[config.mk]
export PLATFORM = ihp-sg13g2
export DESIGN_NAME = ovl_fire_collector_flat
export DESIGN_NICKNAME = d
export VERILOG_FILES = /design/src/rtl/ovl_fire_collector_pkg.sv /design/src/rtl/ovl_fire_collector_if.sv /design/src/rtl/ovl_fire_collector_fifo.sv /design/src/rtl/ovl_fire_collector.sv /design/src/flat_wrapper.sv
export SDC_FILE = /design/constraint.sdc
export NUM_CORES = 1
export LEC_CHECK = 0
export BUFFER_PORTS_ARGS = -buffer_cell sg13g2_buf_2
export CORE_MARGIN = 35
export CORE_UTILIZATION = 25
export CTS_CLUSTER_DIAMETER = 100
export DETAILED_ROUTE_END_ITERATION = 6
export HOLD_SLACK_MARGIN = 0.05
export PLACE_DENSITY = 0.42
export RECOVER_POWER = 25
export SYNTH_ARGS = -nofsm -noshare
export SYNTH_HDL_FRONTEND = slang
export SYNTH_SLANG_ARGS = --single-unit
[constraint.sdc]
create_clock -name clk -period 1.69 [get_ports clk]
set_input_delay 0.0845 -clock clk [delete_from_list [all_inputs] [get_ports clk]]
set_output_delay 0.0845 -clock clk [all_outputs]
set_load 0.02 [all_outputs]
[src/rtl/ovl_fire_collector_pkg.sv]
// Shared types for the OVL fire collector: status encoding, FIFO record layout, index width helper.
// OVL_FIRE_COLLECTOR_TS_EN adds a 32-bit push timestamp to each record.
package ovl_fire_pkg;

   localparam int unsigned IDX_MAX_W = 6;
   localparam int unsigned TS_WIDTH  = 32;

   typedef enum logic [1:0] {
      ST_OK     = 2'd0,
      ST_FAILED = 2'd1,
      ST_HALTED = 2'd2
   } status_e;

   typedef struct packed {
`ifdef OVL_FIRE_COLLECTOR_TS_EN
      logic [TS_WIDTH-1:0]  ts;
`endif
      logic [IDX_MAX_W-1:0] idx;
      logic                 multi;
   } fire_rec_t;

   // Index width kept at least 1 so a single-checker build still has a legal port.
   function automatic int unsigned idx_w(input int unsigned n);
      return (n <= 1) ? 1 : $clog2(n);
   endfunction

endpackage

[src/rtl/ovl_fire_collector_if.sv]
// Failure-record stream from the collector to the monitor (valid/ready).
// OVL_FIRE_COLLECTOR_TS_EN adds the per-record timestamp field.
interface ovl_fire_collector_if #(
   parameter int unsigned IDX_W = 3
);
   logic             valid;
   logic             ready;
   logic [IDX_W-1:0] idx;
   logic             multi;
`ifdef OVL_FIRE_COLLECTOR_TS_EN
   logic [31:0]      ts;

   modport master (output valid, idx, multi, ts, input ready);
   modport slave  (input valid, idx, multi, ts, output ready);
`else
   modport master (output valid, idx, multi, input ready);
   modport slave  (input valid, idx, multi, output ready);
`endif
endinterface

[src/rtl/ovl_fire_collector_fifo.sv]
// Synchronous valid/ready FIFO for failure records; push while full succeeds only with a same-cycle pop.
module ovl_fire_fifo #(
   parameter int unsigned WIDTH = 8,
   parameter int unsigned DEPTH = 4
) (
   input  logic             clk,
   input  logic             reset,
   input  logic             clear,
   input  logic             push,
   input  logic [WIDTH-1:0] din,
   input  logic             pop,
   output logic [WIDTH-1:0] dout,
   output logic             full,
   output logic             empty
);
   localparam int unsigned AW = (DEPTH <= 2) ? 1 : $clog2(DEPTH);
   localparam int unsigned CW = AW + 1;

   logic [WIDTH-1:0] mem [DEPTH];
   logic [AW-1:0]    wr_ptr;
   logic [AW-1:0]    rd_ptr;
   logic [CW-1:0]    cnt;
   logic             push_ok;
   logic             pop_ok;

   assign full    = (cnt == CW'(DEPTH));
   assign empty   = (cnt == '0);
   assign pop_ok  = pop & ~empty;
   assign push_ok = push & (~full | pop_ok);
   assign dout    = mem[rd_ptr];

   always_ff @(posedge clk) begin
      if (push_ok) mem[wr_ptr] <= din;
   end

   // Power-of-two depth: pointers wrap naturally.
   always_ff @(posedge clk) begin
      if (reset || clear) begin
         wr_ptr <= '0;
         rd_ptr <= '0;
         cnt    <= '0;
      end else begin
         if (push_ok) wr_ptr <= wr_ptr + AW'(1);
         if (pop_ok)  rd_ptr <= rd_ptr + AW'(1);
         cnt <= cnt + CW'(push_ok) - CW'(pop_ok);
      end
   end

endmodule

[src/rtl/ovl_fire_collector.sv]
// Collects OVL checker fire bits: saturating violation count, first-failure latch, record FIFO, halt FSM.
// OVL_FIRE_COLLECTOR_TS_EN adds a free-running cycle counter stamped into each record (rec.ts).
module ovl_fire_collector
   import ovl_fire_pkg::*;
#(
   parameter int unsigned NUM_CHECKERS = 8,
   parameter int unsigned FIFO_DEPTH   = 4,
   parameter int unsigned CNT_WIDTH    = 16,
   parameter int unsigned MAX_FIRES    = 16
) (
   input  logic                                clk,
   input  logic                                reset,
   input  logic                                enable,
   input  logic                                clear,
   input  logic [NUM_CHECKERS-1:0]             fire,
   ovl_fire_collector_if.master                rec,
   output logic [CNT_WIDTH-1:0]                viol_count,
   output logic [idx_w(NUM_CHECKERS)-1:0]      first_idx,
   output status_e                             status,
   output logic                                overflow
);
   localparam int unsigned IDX_W = idx_w(NUM_CHECKERS);
   localparam int unsigned PC_W  = $clog2(NUM_CHECKERS + 1);
   localparam int unsigned SUM_W = ((CNT_WIDTH > PC_W) ? CNT_WIDTH : PC_W) + 1;
   localparam int unsigned REC_W = $bits(fire_rec_t);

   status_e                state_q, state_d;
   logic [CNT_WIDTH-1:0]   count_q;
   logic [IDX_W-1:0]       first_q;
   logic                   ovf_q;
   logic [NUM_CHECKERS-1:0] fire_s;
   logic [PC_W-1:0]        pc;
   logic [IDX_W-1:0]       lo_idx;
   logic [SUM_W-1:0]       sum;
   logic [CNT_WIDTH-1:0]   cnt_sat;
   logic                   fire_any, fire_cycle, halt_hit, pop, full, empty;
   fire_rec_t              rec_in, rec_head;
   logic                   unused_ok;

   // Unknown bits count as fires, so X/Z never propagates into the counter.
   always_comb begin
      fire_s = '0;
      for (int i = 0; i < int'(NUM_CHECKERS); i++)
         fire_s[i] = (fire[i] === 1'b0) ? 1'b0 : 1'b1;
   end

   always_comb begin
      pc     = '0;
      lo_idx = '0;
      for (int i = int'(NUM_CHECKERS) - 1; i >= 0; i--) begin
         pc = pc + PC_W'(fire_s[i]);
         if (fire_s[i]) lo_idx = IDX_W'(i);
      end
   end

   assign fire_any   = |fire_s;
   assign fire_cycle = enable & fire_any & (state_q != ST_HALTED) & ~clear;
   assign sum        = SUM_W'(count_q) + SUM_W'(pc);
   assign cnt_sat    = (sum > SUM_W'({CNT_WIDTH{1'b1}})) ? {CNT_WIDTH{1'b1}} : CNT_WIDTH'(sum);
   assign halt_hit   = (MAX_FIRES != 0) && (64'(cnt_sat) >= 64'(MAX_FIRES));
   assign pop        = rec.valid & rec.ready;

   always_comb begin
      state_d = state_q;
      if (fire_cycle) begin
         case (state_q)
            ST_OK:     state_d = halt_hit ? ST_HALTED : ST_FAILED;
            ST_FAILED: if (halt_hit) state_d = ST_HALTED;
            default:   state_d = state_q;
         endcase
      end
   end

   always_ff @(posedge clk) begin
      if (reset || clear) state_q <= ST_OK;
      else                state_q <= state_d;
   end

   always_ff @(posedge clk) begin
      if (reset || clear) begin
         count_q <= '0;
         first_q <= '0;
         ovf_q   <= 1'b0;
      end else if (fire_cycle) begin
         count_q <= cnt_sat;
         if (state_q == ST_OK) first_q <= lo_idx;
         if (full && !pop)     ovf_q   <= 1'b1;
      end
   end

`ifdef OVL_FIRE_COLLECTOR_TS_EN
   logic [TS_WIDTH-1:0] ts_q;

   always_ff @(posedge clk) begin
      if (reset || clear) ts_q <= '0;
      else                ts_q <= ts_q + TS_WIDTH'(1);
   end

   always_comb begin
      rec_in       = '0;
      rec_in.idx   = IDX_MAX_W'(lo_idx);
      rec_in.multi = (pc > PC_W'(1));
      rec_in.ts    = ts_q;
   end
   assign rec.ts = rec_head.ts;
`else
   always_comb begin
      rec_in       = '0;
      rec_in.idx   = IDX_MAX_W'(lo_idx);
      rec_in.multi = (pc > PC_W'(1));
   end
`endif

   ovl_fire_fifo #(
      .WIDTH (REC_W),
      .DEPTH (FIFO_DEPTH)
   ) u_fifo (
      .clk   (clk),
      .reset (reset),
      .clear (clear),
      .push  (fire_cycle),
      .din   (rec_in),
      .pop   (pop),
      .dout  (rec_head),
      .full  (full),
      .empty (empty)
   );

   assign rec.valid  = ~empty;
   assign rec.idx    = IDX_W'(rec_head.idx);
   assign rec.multi  = rec_head.multi;
   assign unused_ok  = &{1'b0, rec_head};

   assign viol_count = count_q;
   assign first_idx  = first_q;
   assign status     = state_q;
   assign overflow   = ovf_q;

endmodule

[src/flat_wrapper.sv]
// flat-port wrapper written by rule: the top's interface ports become plain ports
module ovl_fire_collector_flat import ovl_fire_pkg::*;
#(
   parameter int unsigned NUM_CHECKERS = 8,
   parameter int unsigned FIFO_DEPTH   = 4,
   parameter int unsigned CNT_WIDTH    = 16,
   parameter int unsigned MAX_FIRES    = 16
)
  (clk, reset, enable, clear, fire, viol_count, first_idx, status, overflow, rec_valid, rec_idx, rec_multi, rec_ready);
  ovl_fire_collector_if #(.IDX_W(3)) rec_i ();
  input  logic clk;
  input  logic reset;
  input  logic enable;
  input  logic clear;
  input  logic [NUM_CHECKERS-1:0] fire;
  output logic [CNT_WIDTH-1:0] viol_count;
  output logic [idx_w(NUM_CHECKERS)-1:0] first_idx;
  output status_e status;
  output logic overflow;
  output wire logic [$bits(rec_i.valid)-1:0] rec_valid;
  output wire logic [$bits(rec_i.idx)-1:0] rec_idx;
  output wire logic [$bits(rec_i.multi)-1:0] rec_multi;
  input wire logic [$bits(rec_i.ready)-1:0] rec_ready;
  assign rec_valid = rec_i.valid;
  assign rec_idx = rec_i.idx;
  assign rec_multi = rec_i.multi;
  assign rec_i.ready = rec_ready;
  ovl_fire_collector #(.NUM_CHECKERS(NUM_CHECKERS), .FIFO_DEPTH(FIFO_DEPTH), .CNT_WIDTH(CNT_WIDTH), .MAX_FIRES(MAX_FIRES)) u_core (.clk(clk), .reset(reset), .enable(enable), .clear(clear), .fire(fire), .rec(rec_i), .viol_count(viol_count), .first_idx(first_idx), .status(status), .overflow(overflow));
endmodule
# --- Yosys cells after proc, flatten, opt, wreduce, memory -nomap -nowiden ---
# Memories as Yosys holds them, arrays and structs flattened. A register that Yosys moved wholly into a read port is not among the register bits.
# Cells that the tools add are included.
op_classes:
  n_addsub: 12
  order_cmp: 3
  eq_ne: 12
  n_mux: 24
  bitwise: 10
  n_reduce_logical: 10
ops:
  columns: ["cell", "count"]
  rows:
  - ["$add A4 B1 Y4", 6]
  - ["$mux W3", 8]
  - ["$add A16 B4 Y17", 1]
  - ["$gt A17 B16 Y1 const B", 1]
  - ["$ge A16 B5 Y1 const B", 1]
  - ["$mux W16", 1]
  - ["$mux W1", 10]
  - ["$eqx A1 B1 Y1 const B", 8]
  - ["$mux W2", 4]
  - ["$reduce_or A8 Y1", 1]
  - ["$and A1 B1 Y1", 6]
  - ["$add A2 B1 Y2 const B", 2]
  - ["$gt A4 B1 Y1 const B", 1]
  - ["$pmux W2 S2", 1]
  - ["$reduce_and A2 Y1", 2]
  - ["$add A3 B1 Y3", 1]
  - ["$eq A3 B3 Y1 const B", 1]
  - ["$logic_not A3 Y1", 1]
  - ["$not A1 Y1", 3]
  - ["$reduce_and A3 Y1", 1]
  - ["$sub A3 B1 Y3", 1]
  - ["$add A1 B1 Y2", 1]
  - ["$eq A2 B1 Y1 const B", 1]
  - ["$logic_not A2 Y1", 1]
  - ["7 further kinds", 7]
word_totals:
  reg_bits: 29
  mem_bits_rw: 16
  inputBits: 13
  mem_count: 1
memory_table:
  columns: ["name", "depth", "word_bits", "read_ports", "rd_clocked_by_memory_dff", "wr", "line", "rtl"]
  rows:
  - ["u_core.u_fifo.mem", 4, 4, 1, 1, 1, "ovl_fire_collector_fifo.sv:19", "logic [WIDTH-1:0] mem [DEPTH];"]

# --- Logic depth before layout (Yosys ltp) ---
logic_depth:
  word_depth: 15
  depth_mapped: 12
  depth_no_buf: 10

# --- Modules after synthesis ---
# A second synthesis with hierarchy kept.
unflattened:
  cells_unflattened: 345
  area_unflattened_um2: 6219.7
modules_own_cells:
  columns: ["module", "n_inst", "cells_per_inst", "area_per_inst_um2", "seq_area_each_um2"]
  rows:
  - ["ovl_fire_collector", 1, 223, 3147.9, 1077.8]
  - ["ovl_fire_fifo", 1, 122, 3071.8, 1812.6]

# --- Worst setup path before layout ---
# OpenSTA, ideal clock, no wires.
synth_path:
  path_kind: "input to register"
  from: "in fire[2]"
  to: "reg u_core.count_q[13], in the netlist u_core.viol_count[13]"
  setup_ps: 138
  t_arrival_ps: 1610
  required_time_ps: 1552
  slack_ps: -58
  path_stages: 12
  n_path_buf: 2
  cell_sequence: "buf_8 > xnor2_1 > xnor2_1 > xnor2_1 > a221oi_1 > a22oi_1 > nor3_2 > a221oi_1 > a21oi_2 > buf_4 > nand3_1 > a221oi_1"
synth_via:
  elab_chain_cells: 8
  elab_cells_between_ends: 12
  cone_classes: "add/sub: 4; order compare: 1; eq/ne: 1; mux: 2; bitwise: 3; reduce/logical: 1"
synth_lines:
  columns: ["element", "line", "rtl"]
  rows:
  - ["from (decl)", "flat_wrapper.sv:15", "input logic [NUM_CHECKERS-1:0] fire;"]
  - ["$eqx A1 B1 Y1 (*)", "ovl_fire_collector.sv:44", "fire_s[i] = (fire[i] === 1'b0) ? 1'b0 : 1'b1;"]
  - ["$mux W1 (*)", "ovl_fire_collector.sv:44", null]
  - ["$add A4 B1 Y4 (3 in series)", "ovl_fire_collector.sv:51", "pc = pc + PC_W'(fire_s[i]);"]
  - ["$add A16 B4 Y17", "ovl_fire_collector.sv:58", "assign sum = SUM_W'(count_q) + SUM_W'(pc);"]
  - ["$gt A17 B16 Y1", "ovl_fire_collector.sv:59", "assign cnt_sat = (sum > SUM_W'({CNT_WIDTH{1'b1}})) ? {CNT_WIDTH{1'b1}} : CNT_WIDTH'(sum);"]
  - ["$mux W16", "ovl_fire_collector.sv:59", null]
  - ["to (signal assigned)", "ovl_fire_collector.sv:85", "count_q <= cnt_sat;"]
  - ["to (decl)", "ovl_fire_collector.sv:28", "logic [CNT_WIDTH-1:0] count_q;"]
# Mark *: on every way between the ends. The rest lies on a longest branch, timed or not.
# A chain may end at the register's enable or synchronous reset.

# --- Final worst setup path ---
layout_path:
  from: "in fire[4]"
  to: "reg u_core.count_q[8], in the netlist u_core.viol_count[8]"
layout_via:
  elab_chain_cells: 10
  elab_cells_between_ends: 14
  cone_classes: "add/sub: 6; order compare: 1; eq/ne: 1; mux: 2; bitwise: 3; reduce/logical: 1"
layout_lines:
  columns: ["element", "line"]
  rows:
  - ["$eqx A1 B1 Y1 (*)", "ovl_fire_collector.sv:44"]
  - ["$mux W1 (*)", "ovl_fire_collector.sv:44"]
  - ["$add A4 B1 Y4 (5 in series)", "ovl_fire_collector.sv:51"]
  - ["$add A16 B4 Y17", "ovl_fire_collector.sv:58"]
  - ["$gt A17 B16 Y1", "ovl_fire_collector.sv:59"]
  - ["$mux W16", "ovl_fire_collector.sv:59"]
# Marked as above.

==> results.yml <==
die:
  fp-row-count: 37
  dieArea_mm2: 0.04532
  fp.dieW_um: 212.9
  taps: 0
  boundaryPins: 40
  start_util_pct: 25.60
  fp.dieH_um: 212.9
  core_area_mm2: 0.01994
timing:
  setup_violations: 0
  worst_slew_pin_slew_ps: 341.6
  relSlewSlack_pct: 86.38
  min_period_ps: 1672
  max_clock_freq_mhz: 598.3
  drv_fanout: 0
  hold_viol_final: 0
  fin_setup_tns_ps: 0
  drv_slew: 0
  finClkSkew_ps: 2.782
  min_period_over_period_pct: 98.91
  rsz0062_at_grt: "true"
clock_tree:
  numCtsBuffers: 9
  path_clk_slew_ps: 30
  cts_root_buf: "buf_8"
  clock_sinks: 47
  cts_tree: "built"
  clk_path_buf_depth: 2
  h-tree-depth: 3
  clock_latency_ps: 170
critical_path:
  cp-start-kind: "input port"
  crit_path_max_fanout: 8
  crit_type: "input port to flip-flop"
  crit_start: "fire[4]"
  critPathMaxStageDelay_ps: 220
  cp_cell_sequence: "buf_8 -> buf_8 -> or2_1 -> nor3_2 -> a221oi_1 -> a21o_1 -> buf_2 -> a22oi_1 -> nor4_2 -> a221oi_1 -> a21oi_2 -> buf_8 -> buf_8 -> and2_1 -> a221oi_1"
  cp.arrival_ps: 1700
  endpoint_kind: "flip-flop"
  crit_path_frequent_cell: "buf_8"
  r2r_start: "u_core.viol_count[0]"
  cp.required_ps: 1720
  slowest_stage: "a221oi_1"
detailed_routing:
  wire_per_inst_um: 24.41
  wl_metal2_mm: 6.392
  drc: 0
  ant_nets: 0
  routed_wl_mm: 11.18
  metal4_length_um: 72
  dr_total_vias: 2517
  firstDrtPassIters: 4
  viasPerCell: 5.496
  drtIter0Drc: 114
  wl_metal3_mm: 4.714
synth:
  synthCells: 309
  muxShareOfSynthArea_pct: 9.776
  ys_seq_area_share_pct: 45.11
  synth-simple-area-share_pct: 24.21
  synth_comb_area_leader: "simple AND/OR/NAND/NOR gates"
  syn_area_mm2: 0.005104
  synth_top_cell_area_share_pct: 45.11
  synth_compound_gate_area_share_pct: 11.37
  yosys-top-cells-count: "dfrbpq_1 (47), a21oi_1 (30), nand2_1 (26), inv_1 (20)"
  yosys-top-cells-area: "dfrbpq_1 (45%), mux2_1 (6.4%), a21oi_1 (5.3%)"
  post_synth.cell_area_avg_um2: 16.52
  synth.most_common_cell: "dfrbpq_1"
  synth_top_cell_by_area: "dfrbpq_1"
  synth_ff_type: "dfrbpq_1"
  synth_cell_type_count: 34
  synth-seq-cells: 47
  synthXorXnorAreaFrac_pct: 4.835
  synth-warning-count: 1
cells_and_area:
  fillCellCount: 1325
  drive_above_1_share_pct: 15.50
  fin_nets: 472
  multi_input_area_mm2: 0.002644
  antenna_cells: 0
  final_core_util_pct: 33.78
  area_growth_pct: 31.96
  regArea_mm2: 0.002302
power:
  p_sw_mw: 0.4577
  p_sw_share_pct: 17.73
  p_clk_share_pct: 25.8
  p_int_mw: 2.122
  pwr-share-comb_pct: 13.2
  power.density_mw_per_mm2: 383.2
  power_leakage_nw: 852.5
  vdd_drop_max_v: 0.002752
  power_frac_seq_pct: 61.0
job:
  maxCapViolations: 0
global_route:
  antenna_found_initial: 0
  grt_max_degree: 9
  track_usage_pct: 3.271
  grt_pass1_vias: 2565
  grt_pass1_wl_mm: 16.76
  overflow: 0
worst_hold_path:
  min_path_type: "input port to flip-flop"
  min-delay-start: "reset"
status:
  status: "finished clean"
placed_design:
  portBuffers: 39
  gp_congestion: 0.4792
  dpl.hpwl_mm: 8.799
==> cell type report <==
type,count,area share [%]
Timing Repair Buffer,106,16.65
Multi-Input combinational cell,228,39.25
Clock inverter,1,0.08082
Inverter,20,1.616
Tie cell,47,5.065
Clock buffer,9,3.152
Sequential cell,47,34.19
==> timing repair <==
action	in CTS	in global routing
resized for setup	3	38
hold buffers	0	0
setup buffers	7	6
endpoints found under the setup margin	12	16
endpoints found under the hold margin	0	0
pin swaps	6	24
==> path summary, 6_finish.rpt <==
path | endpoint | slack, ps | depth (start not counted)
setup / recovery | u_core.viol_count[8] | 20 | 15
hold / removal | u_core.first_idx[2] | 130 | 3
setup reg to reg | u_core.viol_count[8] | 120 | 10
hold reg to reg | u_core.overflow | 280 | 2
==> layout by cell type (no fill, tap or decap), drive strengths merged <==
cell and count:
a21o 3, a221oi 10, nand4 4, nor2b 6, nor3 20, a22oi 3, and4 7, mux2 19
xor2 5, tiehi 47, and2 13, buf 115, nand3b 1, a21oi 32, or3 2, nand2b 4
nor4 8, o21ai 7, nand2 26, and3 6, nand3 10, or4 2, or2 5, dfrbpq 47
nor2 19, inv 21, mux4 4, xnor2 12
==> registers in the layout, summed over array words and instances, names as in the netlist, named ones only <==
signal,count
u_core.u_fifo.cnt,3
u_core.first_idx,3
u_core.overflow,1
u_core.u_fifo.rd_ptr,2
u_core.viol_count,16
u_core.u_fifo.wr_ptr,2
u_core.status,2
u_core.u_fifo.mem,16
==> metal layers <==
layer | part of all wire [%] | up-vias | track usage, %
Metal4 | 0.64 | 0 | 0
Metal3 | 42 | 24 | 5.292
Metal1 | - | 1398 | -
Metal2 | 57 | 1095 | 8.067
Metal5 | 0 | - | 0
==> power groups by stage <==
stage               registers, mW  logic, mW  clock network [mW]
finish                       1.57      0.342               0.666
global route                 1.58      0.376               0.736
CTS                          1.57      0.301               0.698
detailed placement           1.59      0.293                   0
global placement             1.59      0.294                   0
floorplan                    1.58      0.194                   0
==> critical path: cells and delay by family <==
kind / cells / cell delay [ps]
AND/OR/NAND/NOR: 4 / 360
AO/OA/AOI/OAI: 6 / 840
buffers and inverters: 5 / 410
==> metrics by stage <==
| stage | cells | cell area (µm²) | hold slack [ps] | worst slack, ps | total power, mW |
|---|---|---|---|---|---|
| 2_1_floorplan | 355 | 5469 | 215.4 | -56.23 | 1.779 |
| 3_3_place_gp | 436 | 6122 | 283.2 | -256.6 | 1.882 |
| 3_5_place_dp | 436 | 6122 | 281.7 | -297.3 | 1.881 |
| 4_1_cts | 453 | 6428 | 126.5 | 8.140 | 2.572 |
| 5_1_grt | 458 | 6735 | 142.2 | -73.94 | 2.688 |
| 6_report | 458 | 6735 | 131.0 | 18.48 | 2.581 |
==> kinds of logic after synthesis <==
family                    count (synthesis)
AOI/OAI and AO/OA                        55
xor gates and xnor gates                 17
DFF                                      47
muxes                                    23
other                                     1
and+or+nand+nor                         133
buffers and inverters                    33
Note: power is estimated with default switching activity, not from simulation.
